[src/rtl/mdio_controller.sv]
// MDIO management-frame controller.
// Serialises a 32-bit management frame onto MDIO_OUT, MSB first, with MDC running at CLK/2.
// A write (op 01) drives all 32 bits. A read (op 10) drives bits 31:16, then releases the line
// and shifts 16 bits in from MDIO_IN.
// Optional build macro: MDIO_PREAMBLE_EN. When defined, 32 preamble ones are sent before each frame.
module mdio_controller (
  input  logic        CLK,
  input  logic        RESET,
  input  logic        MDIO_START,
  input  logic [31:0] T_DATA,
  input  logic        MDIO_IN,
  output logic        MDC,
  output logic        MDIO_OE,
  output logic        MDIO_OUT,
  output logic [15:0] RD_DATA,
  output logic        DATA_RDY,
  output logic        BUSY
);

  typedef enum logic [2:0] {
    ST_IDLE = 3'd0,
`ifdef MDIO_PREAMBLE_EN
    ST_PRE  = 3'd1,
`endif
    ST_SEND = 3'd2,
    ST_RECV = 3'd3,
    ST_DONE = 3'd4
  } state_t;

  state_t      state_q;
  logic        mdc_q;
  logic        mdc_d;
  logic        oe_q;
  logic        out_q;
  logic [15:0] rd_data_q;
  logic        rdy_q;
  logic        busy_q;
  logic [31:0] shadow_q;
  logic [15:0] shift_q;
  logic [5:0]  cnt_q;
  logic        tail_q;

  logic        mdc_fall_s;
  logic        mdc_rise_s;
  logic        op_valid_s;
  logic        is_read_s;
  logic [5:0]  stop_idx_s;

  // MDC is about to fall on this edge when it is currently high, and about to rise when it is low.
  assign mdc_fall_s = mdc_q;
  assign mdc_rise_s = ~mdc_q;
  assign mdc_d      = ~mdc_q;
  assign op_valid_s = (T_DATA[29:28] == 2'b01) || (T_DATA[29:28] == 2'b10);
  assign is_read_s  = (shadow_q[29:28] == 2'b10);
  // A read stops driving after bit 16. A write drives down to bit 0.
  assign stop_idx_s = is_read_s ? 6'd16 : 6'd0;

  // Management clock: toggles on every CLK edge while out of reset.
  always_ff @(posedge CLK or negedge RESET) begin
    if (!RESET) begin
      mdc_q <= 1'b0;
    end else begin
      mdc_q <= mdc_d;
    end
  end

  // Frame sequencer. Driven bits change on MDC falls and read data is sampled on MDC rises.
  always_ff @(posedge CLK or negedge RESET) begin
    if (!RESET) begin
      state_q   <= ST_IDLE;
      oe_q      <= 1'b0;
      out_q     <= 1'b0;
      rd_data_q <= 16'h0000;
      rdy_q     <= 1'b0;
      busy_q    <= 1'b0;
      shadow_q  <= 32'h0000_0000;
      shift_q   <= 16'h0000;
      cnt_q     <= 6'd0;
      tail_q    <= 1'b0;
    end else begin
      rdy_q <= 1'b0;
      case (state_q)
        ST_IDLE: begin
          if (MDIO_START && op_valid_s) begin
            shadow_q <= T_DATA;
            busy_q   <= 1'b1;
            tail_q   <= 1'b0;
            cnt_q    <= 6'd31;
`ifdef MDIO_PREAMBLE_EN
            state_q  <= ST_PRE;
`else
            state_q  <= ST_SEND;
`endif
          end
        end
`ifdef MDIO_PREAMBLE_EN
        ST_PRE: begin
          if (mdc_fall_s) begin
            oe_q  <= 1'b1;
            out_q <= 1'b1;
            if (cnt_q == 6'd0) begin
              state_q <= ST_SEND;
              cnt_q   <= 6'd31;
            end else begin
              cnt_q <= cnt_q - 6'd1;
            end
          end
        end
`endif
        ST_SEND: begin
          if (mdc_fall_s) begin
            if (tail_q) begin
              // The last driven bit has now been held for a full MDC period, so release the line.
              oe_q   <= 1'b0;
              out_q  <= 1'b0;
              tail_q <= 1'b0;
              if (is_read_s) begin
                state_q <= ST_RECV;
                cnt_q   <= 6'd15;
              end else begin
                state_q <= ST_DONE;
                cnt_q   <= 6'd0;
              end
            end else begin
              oe_q  <= 1'b1;
              out_q <= shadow_q[cnt_q[4:0]];
              if (cnt_q == stop_idx_s) begin
                tail_q <= 1'b1;
              end else begin
                cnt_q <= cnt_q - 6'd1;
              end
            end
          end
        end
        ST_RECV: begin
          if (mdc_rise_s) begin
            shift_q <= {shift_q[14:0], MDIO_IN};
            if (cnt_q == 6'd0) begin
              rd_data_q <= {shift_q[14:0], MDIO_IN};
              rdy_q     <= 1'b1;
              state_q   <= ST_DONE;
              // DONE is entered mid-period here, so one extra MDC fall is skipped to keep the receive window at 16 periods.
              cnt_q     <= 6'd1;
            end else begin
              cnt_q <= cnt_q - 6'd1;
            end
          end
        end
        ST_DONE: begin
          if (mdc_fall_s) begin
            oe_q  <= 1'b0;
            out_q <= 1'b0;
            if (cnt_q == 6'd0) begin
              state_q <= ST_IDLE;
              busy_q  <= 1'b0;
            end else begin
              cnt_q <= cnt_q - 6'd1;
            end
          end
        end
        default: begin
          state_q <= ST_IDLE;
          busy_q  <= 1'b0;
          oe_q    <= 1'b0;
          out_q   <= 1'b0;
        end
      endcase
    end
  end

  assign MDC      = mdc_q;
  assign MDIO_OE  = oe_q;
  assign MDIO_OUT = out_q;
  assign RD_DATA  = rd_data_q;
  assign DATA_RDY = rdy_q;
  assign BUSY     = busy_q;

endmodule
[config.mk]
export PLATFORM = ihp-sg13g2
export DESIGN_NAME = mdio_controller
export DESIGN_NICKNAME = d
export VERILOG_FILES = /design/src/rtl/mdio_controller.sv
export SDC_FILE = /design/constraint.sdc
export NUM_CORES = 1
export LEC_CHECK = 0
export ABC_AREA = 1
export BUFFER_PORTS_ARGS = -buffer_cell sg13g2_buf_2
export CORE_UTILIZATION = 35
export DETAILED_ROUTE_END_ITERATION = 12
export SLEW_MARGIN = 20
export SYNTH_ARGS = -nofsm -noshare
export SYNTH_HDL_FRONTEND = slang
export SYNTH_SLANG_ARGS = --single-unit
export TNS_END_PERCENT = 1
[constraint.sdc]
create_clock -name CLK -period 3.25 [get_ports CLK]
set_clock_uncertainty 0.2 [all_clocks]
set_input_delay 0.325 -clock CLK [delete_from_list [all_inputs] [get_ports CLK]]
set_output_delay 0.325 -clock CLK [all_outputs]
set_load 0.005 [all_outputs]
==> results of run 1 <==
## through the flow
stage	utilization	hold WS, ns	instances	worst slack (ns)
after floorplan	-	0.0679	408	1.88
after global placement	0.387	0.0743	479	1.32
after detailed placement	0.387	0.0794	479	1.26
after CTS	0.428	0.00424	499	1.25
after global routing	0.428	0.0123	499	1.10
final	0.428	0.0151	499	1.24
## flip-flops by register name, summed over array words and instances (netlist names)
signal and flops:
MDC 1, BUSY 1, state_q 3, tail_q 1, shadow_q 32, shift_q 15
DATA_RDY 1, RD_DATA 16, cnt_q 6, MDIO_OE 1, MDIO_OUT 1
## worst max-delay path: cells and delay by family (launching register included)
| kind | cells | cell delay [ns] |
|---|---|---|
| AO/OA/AOI/OAI | 1 | 0.05 |
| buffers and inverters | 3 | 0.57 |
| AND/OR/NAND/NOR | 5 | 0.85 |
| flip-flops | 1 | 0.22 |
## layout make-up
class / count / area [um2] / area share
clock buffers: 17 / 749 / 0.0921
flip-flops and latches: 78 / 3820 / 0.469
inverters: 42 / 238 / 0.0292
repair buffers: 86 / 735 / 0.0903
clock inverters: 2 / 10.9 / 0.00134
multi-input cells: 274 / 2590 / 0.318
## how the worst max path moves through the flow
| stage | slack (ns) | startpoint | cells after the start | endpoint |
|---|---|---|---|---|
| after global routing | 1.10 | cnt_q[0] | 9 | RD_DATA[11] |
| after CTS | 1.25 | cnt_q[0] | 9 | RD_DATA[11] |
| final | 1.24 | cnt_q[0] | 9 | RD_DATA[11] |
| after detailed placement | 1.26 | cnt_q[0] | 9 | RD_DATA[12] |
| after global placement | 1.32 | cnt_q[0] | 9 | RD_DATA[11] |
| after floorplan | 1.88 | cnt_q[0] | 7 | RD_DATA[0] |
## Yosys cell counts
master    count  area share
nor2_2       16       0.025
nor2b_1       4      0.0053
dfrbpq_1     78        0.56
nor3_1       10       0.013
inv_2         2      0.0021
a21o_1        1      0.0018
inv_1        39       0.031
o21ai_1      25       0.033
buf_16        2       0.013
nor3_2        1      0.0024
xnor2_1       2      0.0042
nor2_1       45       0.048
nand3_1      13       0.017
nand2_1      95        0.10
nand2_2       2      0.0032
a21oi_1      16       0.021
nor2b_2       1      0.0018
a21oi_2      14       0.030
nand2b_1      4      0.0053
buf_1         9      0.0095
inv_4         1      0.0016
nor4_1        1      0.0016
mux2_1       24       0.063
buf_8         3       0.010
## power groups by stage
stage | clock network, mW | logic (mW) | registers (mW)
after floorplan | 0 | 0.632 | 1.86
after global placement | 0 | 0.826 | 1.90
after detailed placement | 0 | 0.840 | 1.91
after CTS | 1.06 | 0.848 | 1.90
after global routing | 1.09 | 0.968 | 1.92
final | 1.04 | 0.839 | 1.89
## logic make-up after synthesis
group                  count (synthesis)  share of synthesized area
AND/OR/NAND/NOR                      192                      0.223
flip-flops                            78                      0.556
AO/OA/AOI/OAI                         56                     0.0856
buffers and inverters                 56                     0.0676
multiplexers                          24                     0.0634
XOR/XNOR                               2                    0.00422
## cells in the final DEF, fill, tap and decap left out, types with 4 or more instances in the layout
cell type / netlist / final
a21oi_1: 16 / 16
a21oi_2: 14 / 14
buf_1: 9 / 29
buf_16: 2 / 16
buf_2: 0 / 56
dfrbpq_1: 78 / 78
inv_1: 39 / 41
mux2_1: 24 / 24
nand2_1: 95 / 95
nand2b_1: 4 / 4
nand3_1: 13 / 13
nor2_1: 45 / 45
nor2_2: 16 / 16
nor2b_1: 4 / 4
nor3_1: 10 / 10
o21ai_1: 25 / 25
## what timing repair did
| item | in CTS | in global routing |
|---|---|---|
| hold buffers | 1 | 0 |
| endpoints found under the hold margin | 1 | 0 |
| setup buffers | 0 | 0 |
## metal layers
metal	up-vias	share of wire	GRT usage	wire length, um
Metal2	1263	0.53	0.131	6090
Metal4	0	0.0059	0	67
Metal5	-	0	0	0
Metal1	1554	-	-	-
Metal3	22	0.46	0.0878	5270
==> flow_summary.json, run 1 <==
{
  "syn_inst": 408,
  "combPwrFrac": 0.222,
  "hold_viol": 0,
  "grt-ovfl-total": 0,
  "synth.cell_area_um2": 6870,
  "drtAntennaViolNets": 0,
  "crit_type": "register to register",
  "sw_frac_of_total": 0.240,
  "violations": "max-fanout violations",
  "min_to": "shadow_q[29]",
  "power_density_nw_per_um2": 463,
  "grt_pass1_wl_um": 18900,
  "run_status": "complete, but fails checks",
  "whs_path_depth": 2,
  "start_kind": "register",
  "fp.coreArea_um2": 19000,
  "yosys_warnings": 1,
  "dp_hpwl_um": 8990,
  "power_frac_seq": 0.501,
  "die_width_um": 175,
  "htreeDepth": 4,
  "wirelength_um": 11400,
  "max_freq_mhz": 499,
  "wl_per_cell_um": 22.9,
  "crit_required_ns": 3.22,
  "rsz0062_at_grt": "no",
  "yosysUniqueCellTypes": 24,
  "setup_tns_ns": 0,
  "grt_pass1_vias": 2990,
  "cts-root-buf": "buf_8",
  "layout-drive-gt1-share": 0.220,
  "hold_path_class": "primary input to register",
  "drt_iter0_drc": 175,
  "placed_area_um2": 7360,
  "n_antenna_cell": 0,
  "syn_to_final_growth_pct": 18.5,
  "vias_per_cell": 5.69,
  "num_vias": 2839,
  "firstDrtPassIters": 4,
  "nWellTaps": 0,
  "reg2regPathDepth": 9,
  "clkTransAtPathRegs_ns": 0.03,
  "clock_path_buffers": 2,
  "drv_fanout": 1,
  "fill_cells": 1140,
  "cts_tree": "built",
  "end_kind": "register",
  "maxCapViolCount": 0,
  "fin_crit_sh": 0.617,
  "grt_max_degree": 17,
  "cp_cell_sequence": "nor2_2 -> nand3_1 -> inv_2 -> nand3_1 -> nor2b_2 -> buf_1 -> buf_1 -> nor2_2 -> a21oi_2",
  "ys_ff_latch": 78,
  "r2r_start": "cnt_q[0]",
  "maxSlewViolCount": 0,
  "worst_slew_pin_slew_ns": 0.315,
  "hold_start": "T_DATA[28]",
  "drc": 0,
  "p_clk_frac": 0.277,
  "rrSetupSlack_ns": 1.24,
  "synth_nets": 444,
  "insertion_delay_ns": 0.29,
  "leakage_nw": 732,
  "power.internal_mw": 2.87,
  "die_area_um2": 30700,
  "grt_usage": 0.0536,
  "p_switching_mw": 0.905,
  "r2r_end": "RD_DATA[11]",
  "cp_slowest_cell": "buf_1",
  "clock-sinks": 78,
  "cp_max_fo": 8,
  "start_util": 0.361,
  "boundaryPins": 57,
  "rows": 36,
  "final_nets": 535,
  "antenna_found_initial": 0,
  "avgSynthCellArea_um2": 16.8,
  "ir_drop_uv": 13300,
  "final_cell_area_um2": 8140,
  "die_h_um": 175,
  "io_buffers": 56,
  "cts_inserted_buffers": 17,
  "finalCriticalPeriod_ns": 2.01,
  "cp_slowest_stage_delay_ns": 0.25,
  "seq_area_frac_synth": 0.556,
  "setup-violations-final": 0,
  "finalPower_mw": 3.77,
  "arrival_ns": 1.97,
  "cts-resized-gates": 0,
  "slew_headroom": 0.874,
  "place.gp.congestion": 0.493
}
Power figures use the tool's default switching activity.
==> run 2, diff against run 1 <==
clock period = 2.05 ns   (was 3.25 ns; I/O delays follow)
==> run 2 against run 1 <==
Effect of this change:
- the flow still finishes with violations (max-fanout violations)
- power grew 60%
- largest cell class unchanged
- cell area is 7.5% higher
- die area is the same
- global-route usage is 0.14 points higher
- final cell count increased by 7.6%
==> flow_summary.json, run 2 (synthesized netlist as in run 1, its figures left out) <==
{
  "hold_viol": 0,
  "fp.coreArea_um2": 19000,
  "n_antenna_cell": 0,
  "path_delay_family": "simple AND/OR/NAND/NOR gates",
  "placed_area_um2": 7430,
  "place.gp.congestion": 0.498,
  "dp_hpwl_um": 8710,
  "io_buffers": 56,
  "final_nets": 573,
  "metal3_length_um": 5480,
  "start_util": 0.361,
  "ir_drop_uv": 9050,
  "cts_setup_buffers": 0,
  "cts_inserted_buffers": 17,
  "die_width_um": 175,
  "worst_slew_pin_slew_ns": 0.294,
  "start_kind": "register",
  "finalCriticalPeriod_ns": 1.74,
  "die_area_um2": 30700,
  "setup_tns_ns": 0,
  "arrival_ns": 1.71,
  "nWellTaps": 0,
  "crit_type": "register to register",
  "rows": 36,
  "final_cell_area_um2": 8750,
  "power_density_nw_per_um2": 689,
  "largest_register_ffs": 32,
  "grt_max_degree": 17,
  "dpl_worst_slack_ns": 0.310,
  "wirelength_um": 11800,
  "syn_to_final_growth_pct": 27.3,
  "max_freq_mhz": 576,
  "wl_metal2_um": 6150,
  "cp_slowest_stage_delay_ns": 0.25,
  "wl_per_cell_um": 22.0,
  "cp_max_fo": 8,
  "dp.cells": 484,
  "top_register": "shadow_q",
  "grt_usage": 0.0550,
  "sw_frac_of_total": 0.239,
  "fin_ws_ns": 0.314,
  "end_kind": "register",
  "layout-drive-gt1-share": 0.210,
  "antenna_found_initial": 0,
  "cp_slowest_cell": "buf_1",
  "insertion_delay_ns": 0.30,
  "clkTransAtPathRegs_ns": 0.03,
  "p_clk_frac": 0.275,
  "drtAntennaViolNets": 0,
  "grt-ovfl-total": 0,
  "fill_cells": 1082,
  "clock-sinks": 78,
  "final_core_util": 0.460,
  "final_common_cell": "nand2_1",
  "leakage_nw": 712,
  "grt_pass1_vias": 3106,
  "cp_common_cell": "nand3_1",
  "power_frac_seq": 0.499,
  "setup-violations-final": 0,
  "violations": "max-fanout violations",
  "cts-resized-gates": 0,
  "fin_crit_sh": 0.847,
  "vias_per_cell": 5.54,
  "crit_required_ns": 2.02,
  "cts-root-buf": "buf_8",
  "maxCapViolCount": 0,
  "drv_fanout": 1,
  "power.internal_mw": 4.58,
  "run_status": "complete, but fails checks",
  "combPwrFrac": 0.226,
  "drt_iter0_drc": 152,
  "cts_tree": "built",
  "boundaryPins": 57,
  "p_switching_mw": 1.44,
  "firstDrtPassIters": 4,
  "drc": 0,
  "slew_headroom": 0.883,
  "final_cell_mix": "95 x nand2_1, 78 x dfrbpq_1, 57 x buf_2",
  "maxSlewViolCount": 0,
  "htreeDepth": 4,
  "clock_path_buffers": 2,
  "grt_pass1_wl_um": 19400,
  "rsz0062_at_grt": "no",
  "timing.critical_path.buf_inv": 2,
  "hold_path_class": "register to register",
  "fin_cells": 537,
  "wl_metal4_um": 156,
  "die_h_um": 175,
  "cp_cell_sequence": "nor2_2 -> nand3_1 -> inv_2 -> nand3_1 -> nor2b_2 -> buf_1 -> nor2_1 -> a21oi_1",
  "num_vias": 2976
}
run 2: tightest hold or removal path: stages, from the launching register on:
cell      delay (ns)
dfrbpq_1        0.18
nand2_1         0.04
o21ai_1         0.04
run 2: final timing paths:
kind	startpoint	to	slack, ns	cells past startpoint
worst max-delay path	cnt_q[0]	RD_DATA[1]	0.31	8
worst min-delay path	shift_q[7]	shift_q[8]	0.09	2
worst max register to register	cnt_q[0]	RD_DATA[1]	0.31	8
worst min register to register	shift_q[7]	shift_q[8]	0.09	2
max in group asynchronous	RESET	shift_q[12]	0.79	4
min in group asynchronous	RESET	shadow_q[30]	0.32	2
run 2: through the flow:
stage | power, mW | hold WS [ns]
4_1_cts | 6.08 | 0.0922
6_report | 6.02 | 0.0902
2_1_floorplan | 3.95 | 0.0679
3_5_place_dp | 4.35 | 0.0744
3_3_place_gp | 4.33 | 0.0765
5_1_grt | 6.35 | 0.102
run 2: cell type report:
cell class / count / area (um2) / share of cell area
inverters: 42 / 238 / 0.0272
multi-input cells: 274 / 2590 / 0.296
clock buffers: 17 / 749 / 0.0856
repair buffers: 124 / 1340 / 0.154
flip-flops and latches: 78 / 3820 / 0.437
clock inverters: 2 / 10.9 / 0.00124
run 2: routing by layer:
layer / vias to the layer above / part of all wire / global-route usage
Metal1: 1621 / - / -
Metal2: 1321 / 0.52 / 0.134
Metal3: 34 / 0.46 / 0.0906
Metal4: 0 / 0.013 / 0
Metal5: - / 0 / 0
run 2: timing repair:
item | CTS | global route
endpoints found under the hold margin | 37 | 0
hold buffers | 34 | 0
setup endpoints to repair | 0 | 0
run 2: power by group through the flow:
stage                     Sequential [mW]  Clock [mW]  Combinational (mW)
final                                3.00        1.66                1.36
after CTS                            3.02        1.69                1.38
after global routing                 3.06        1.75                1.54
after floorplan                      2.95           0                1.00
after detailed placement             3.04           0                1.31
after global placement               3.02           0                1.31
==> run 3, diff against run 2 <==
clock period = 1.8 ns   (was 2.05 ns; I/O delays follow)
==> run 3 against run 2 <==
Effect of this change:
- the flow still finishes with violations (max-fanout violations)
- non-clock buffer count grew 5
- worst hold slack worse by 0.059 ns
- clock power increased by 14%
- largest cell class unchanged
- highest routed layer unchanged
==> flow_summary.json, run 3 (synthesized netlist as in run 1, its figures left out) <==
{
  "wirelength_um": 12100,
  "vias_per_cell": 5.53,
  "rrSetupSlack_ns": 0.19,
  "maxCapViolCount": 0,
  "fin_cells": 542,
  "power_density_nw_per_um2": 783,
  "hold_viol": 0,
  "hold_slack_ns": 0.0307,
  "layout-drive-gt1-share": 0.220,
  "start_kind": "register",
  "crit_end": "shift_q[11]",
  "top_register": "shadow_q",
  "cts-root-buf": "buf_8",
  "rsz0062_at_grt": "no",
  "dp_hpwl_um": 9050,
  "die_area_um2": 30700,
  "crit_type": "register to register",
  "largest_register_ffs": 32,
  "fill_cells": 1101,
  "multi_input_comb_area_um2": 2590,
  "clock_path_buffers": 2,
  "critPathLaunch": "state_q[2]",
  "r2r_start": "state_q[2]",
  "die_width_um": 175,
  "grt_pass1_vias": 3191,
  "arrival_ns": 1.56,
  "fin_crit_sh": 0.895,
  "firstDrtPassIters": 4,
  "slew_headroom": 0.879,
  "cts-resized-gates": 0,
  "grt_max_degree": 17,
  "antenna_found_initial": 0,
  "regArea_um2": 3820,
  "cp_common_cell": "buf_1",
  "r2r_end": "shift_q[11]",
  "violations": "max-fanout violations",
  "finalCriticalPeriod_ns": 1.61,
  "final_common_cell": "nand2_1",
  "syn_to_final_growth_pct": 27.8,
  "cp_slowest_cell": "dfrbpq_1",
  "fp.coreArea_um2": 19000,
  "end_kind": "register",
  "max_freq_mhz": 621,
  "boundaryPins": 57,
  "ir_drop_uv": 10300,
  "setup_tns_ns": 0,
  "crit_required_ns": 1.75,
  "num_vias": 2998,
  "cts_inserted_buffers": 17,
  "hold_start": "MDIO_START",
  "die_h_um": 175,
  "grt_usage": 0.0558,
  "reg2regPathDepth": 10,
  "timing.critical_path.buf_inv": 5,
  "clock-sinks": 78,
  "clkTransAtPathRegs_ns": 0.03,
  "worst_slew_pin_slew_ns": 0.304,
  "hold_path_class": "primary input to register",
  "leakage_nw": 707,
  "run_status": "complete, but fails checks",
  "wl_per_cell_um": 22.4,
  "cp_max_fo": 8,
  "final_cell_mix": "95 x nand2_1, 78 x dfrbpq_1, 62 x buf_2",
  "place.gp.congestion": 0.497,
  "drt_iter0_drc": 176,
  "drc": 0,
  "cp_slowest_stage_delay_ns": 0.22,
  "setup-violations-final": 0,
  "nWellTaps": 0,
  "cp_cell_sequence": "inv_1 -> nand2_1 -> nor2_2 -> inv_1 -> nor2_1 -> buf_1 -> buf_1 -> buf_1 -> nand2_1 -> o21ai_1",
  "htreeDepth": 4,
  "rows": 36,
  "dp.cells": 489,
  "start_util": 0.361,
  "final_nets": 578,
  "path_delay_family": "buffers and inverters",
  "io_buffers": 56,
  "maxSlewViolCount": 0,
  "n_antenna_cell": 0,
  "grt-ovfl-total": 0,
  "cts_tree": "built",
  "drtAntennaViolNets": 0,
  "insertion_delay_ns": 0.29,
  "drv_fanout": 1,
  "path_depth": 10,
  "grt_pass1_wl_um": 19800
}
-- run 3: layout make-up --
class | instances | area share
clock buffers | 17 | 0.0853
clock inverters | 2 | 0.00124
inverters | 42 | 0.0271
multi-input cells | 274 | 0.294
flip-flops and latches | 78 | 0.435
repair buffers | 129 | 0.157
-- run 3: worst min path at each step --
stage          cells after the start      endpoint  slack, ns
2_1_floorplan                      1  shadow_q[28]       0.06
3_3_place_gp                       2   shift_q[12]       0.08
3_5_place_dp                       2    shift_q[1]       0.08
4_1_cts                            5          BUSY       0.02
5_1_grt                            5  shadow_q[29]       0.06
6_report                           5          BUSY       0.03
-- run 3: report_power, final --
part / switching (mW) / internal [mW]
combinational: 0.855 / 0.718
sequential: 0.241 / 3.18
clock: 0.554 / 1.33
total: 1.65 / 5.23
-- run 3: through the flow --
| step | utilization | setup WS, ns | total power [mW] | area (um2) |
|---|---|---|---|---|
| global placement | 0.393 | 0.320 | 4.94 | 7470 |
| global route | 0.462 | 0.0498 | 7.25 | 8780 |
| finish | 0.462 | 0.189 | 6.88 | 8780 |
| floorplan | - | 0.430 | 4.50 | 6870 |
| detailed placement | 0.393 | 0.224 | 4.97 | 7470 |
| CTS | 0.462 | 0.198 | 6.93 | 8780 |
-- run 3: worst register-to-register path, stage by stage, from the launching register on --
cell,delay (ns)
dfrbpq_1,0.22
inv_1,0.07
nand2_1,0.08
nor2_2,0.14
inv_1,0.05
nor2_1,0.07
buf_1,0.16
buf_1,0.17
buf_1,0.18
nand2_1,0.08
o21ai_1,0.06
-- run 3: metal layers --
layer   GRT usage  wire [um]  up-vias
Metal3     0.0885       5360       43
Metal2      0.140       6520     1318
Metal4          0        253        0
Metal5          0          0        -
Metal1          -          -     1637
-- run 3: timing repair --
item,CTS,global route
hold buffers,34,0
endpoints found under the hold margin,39,0
setup buffers,0,0
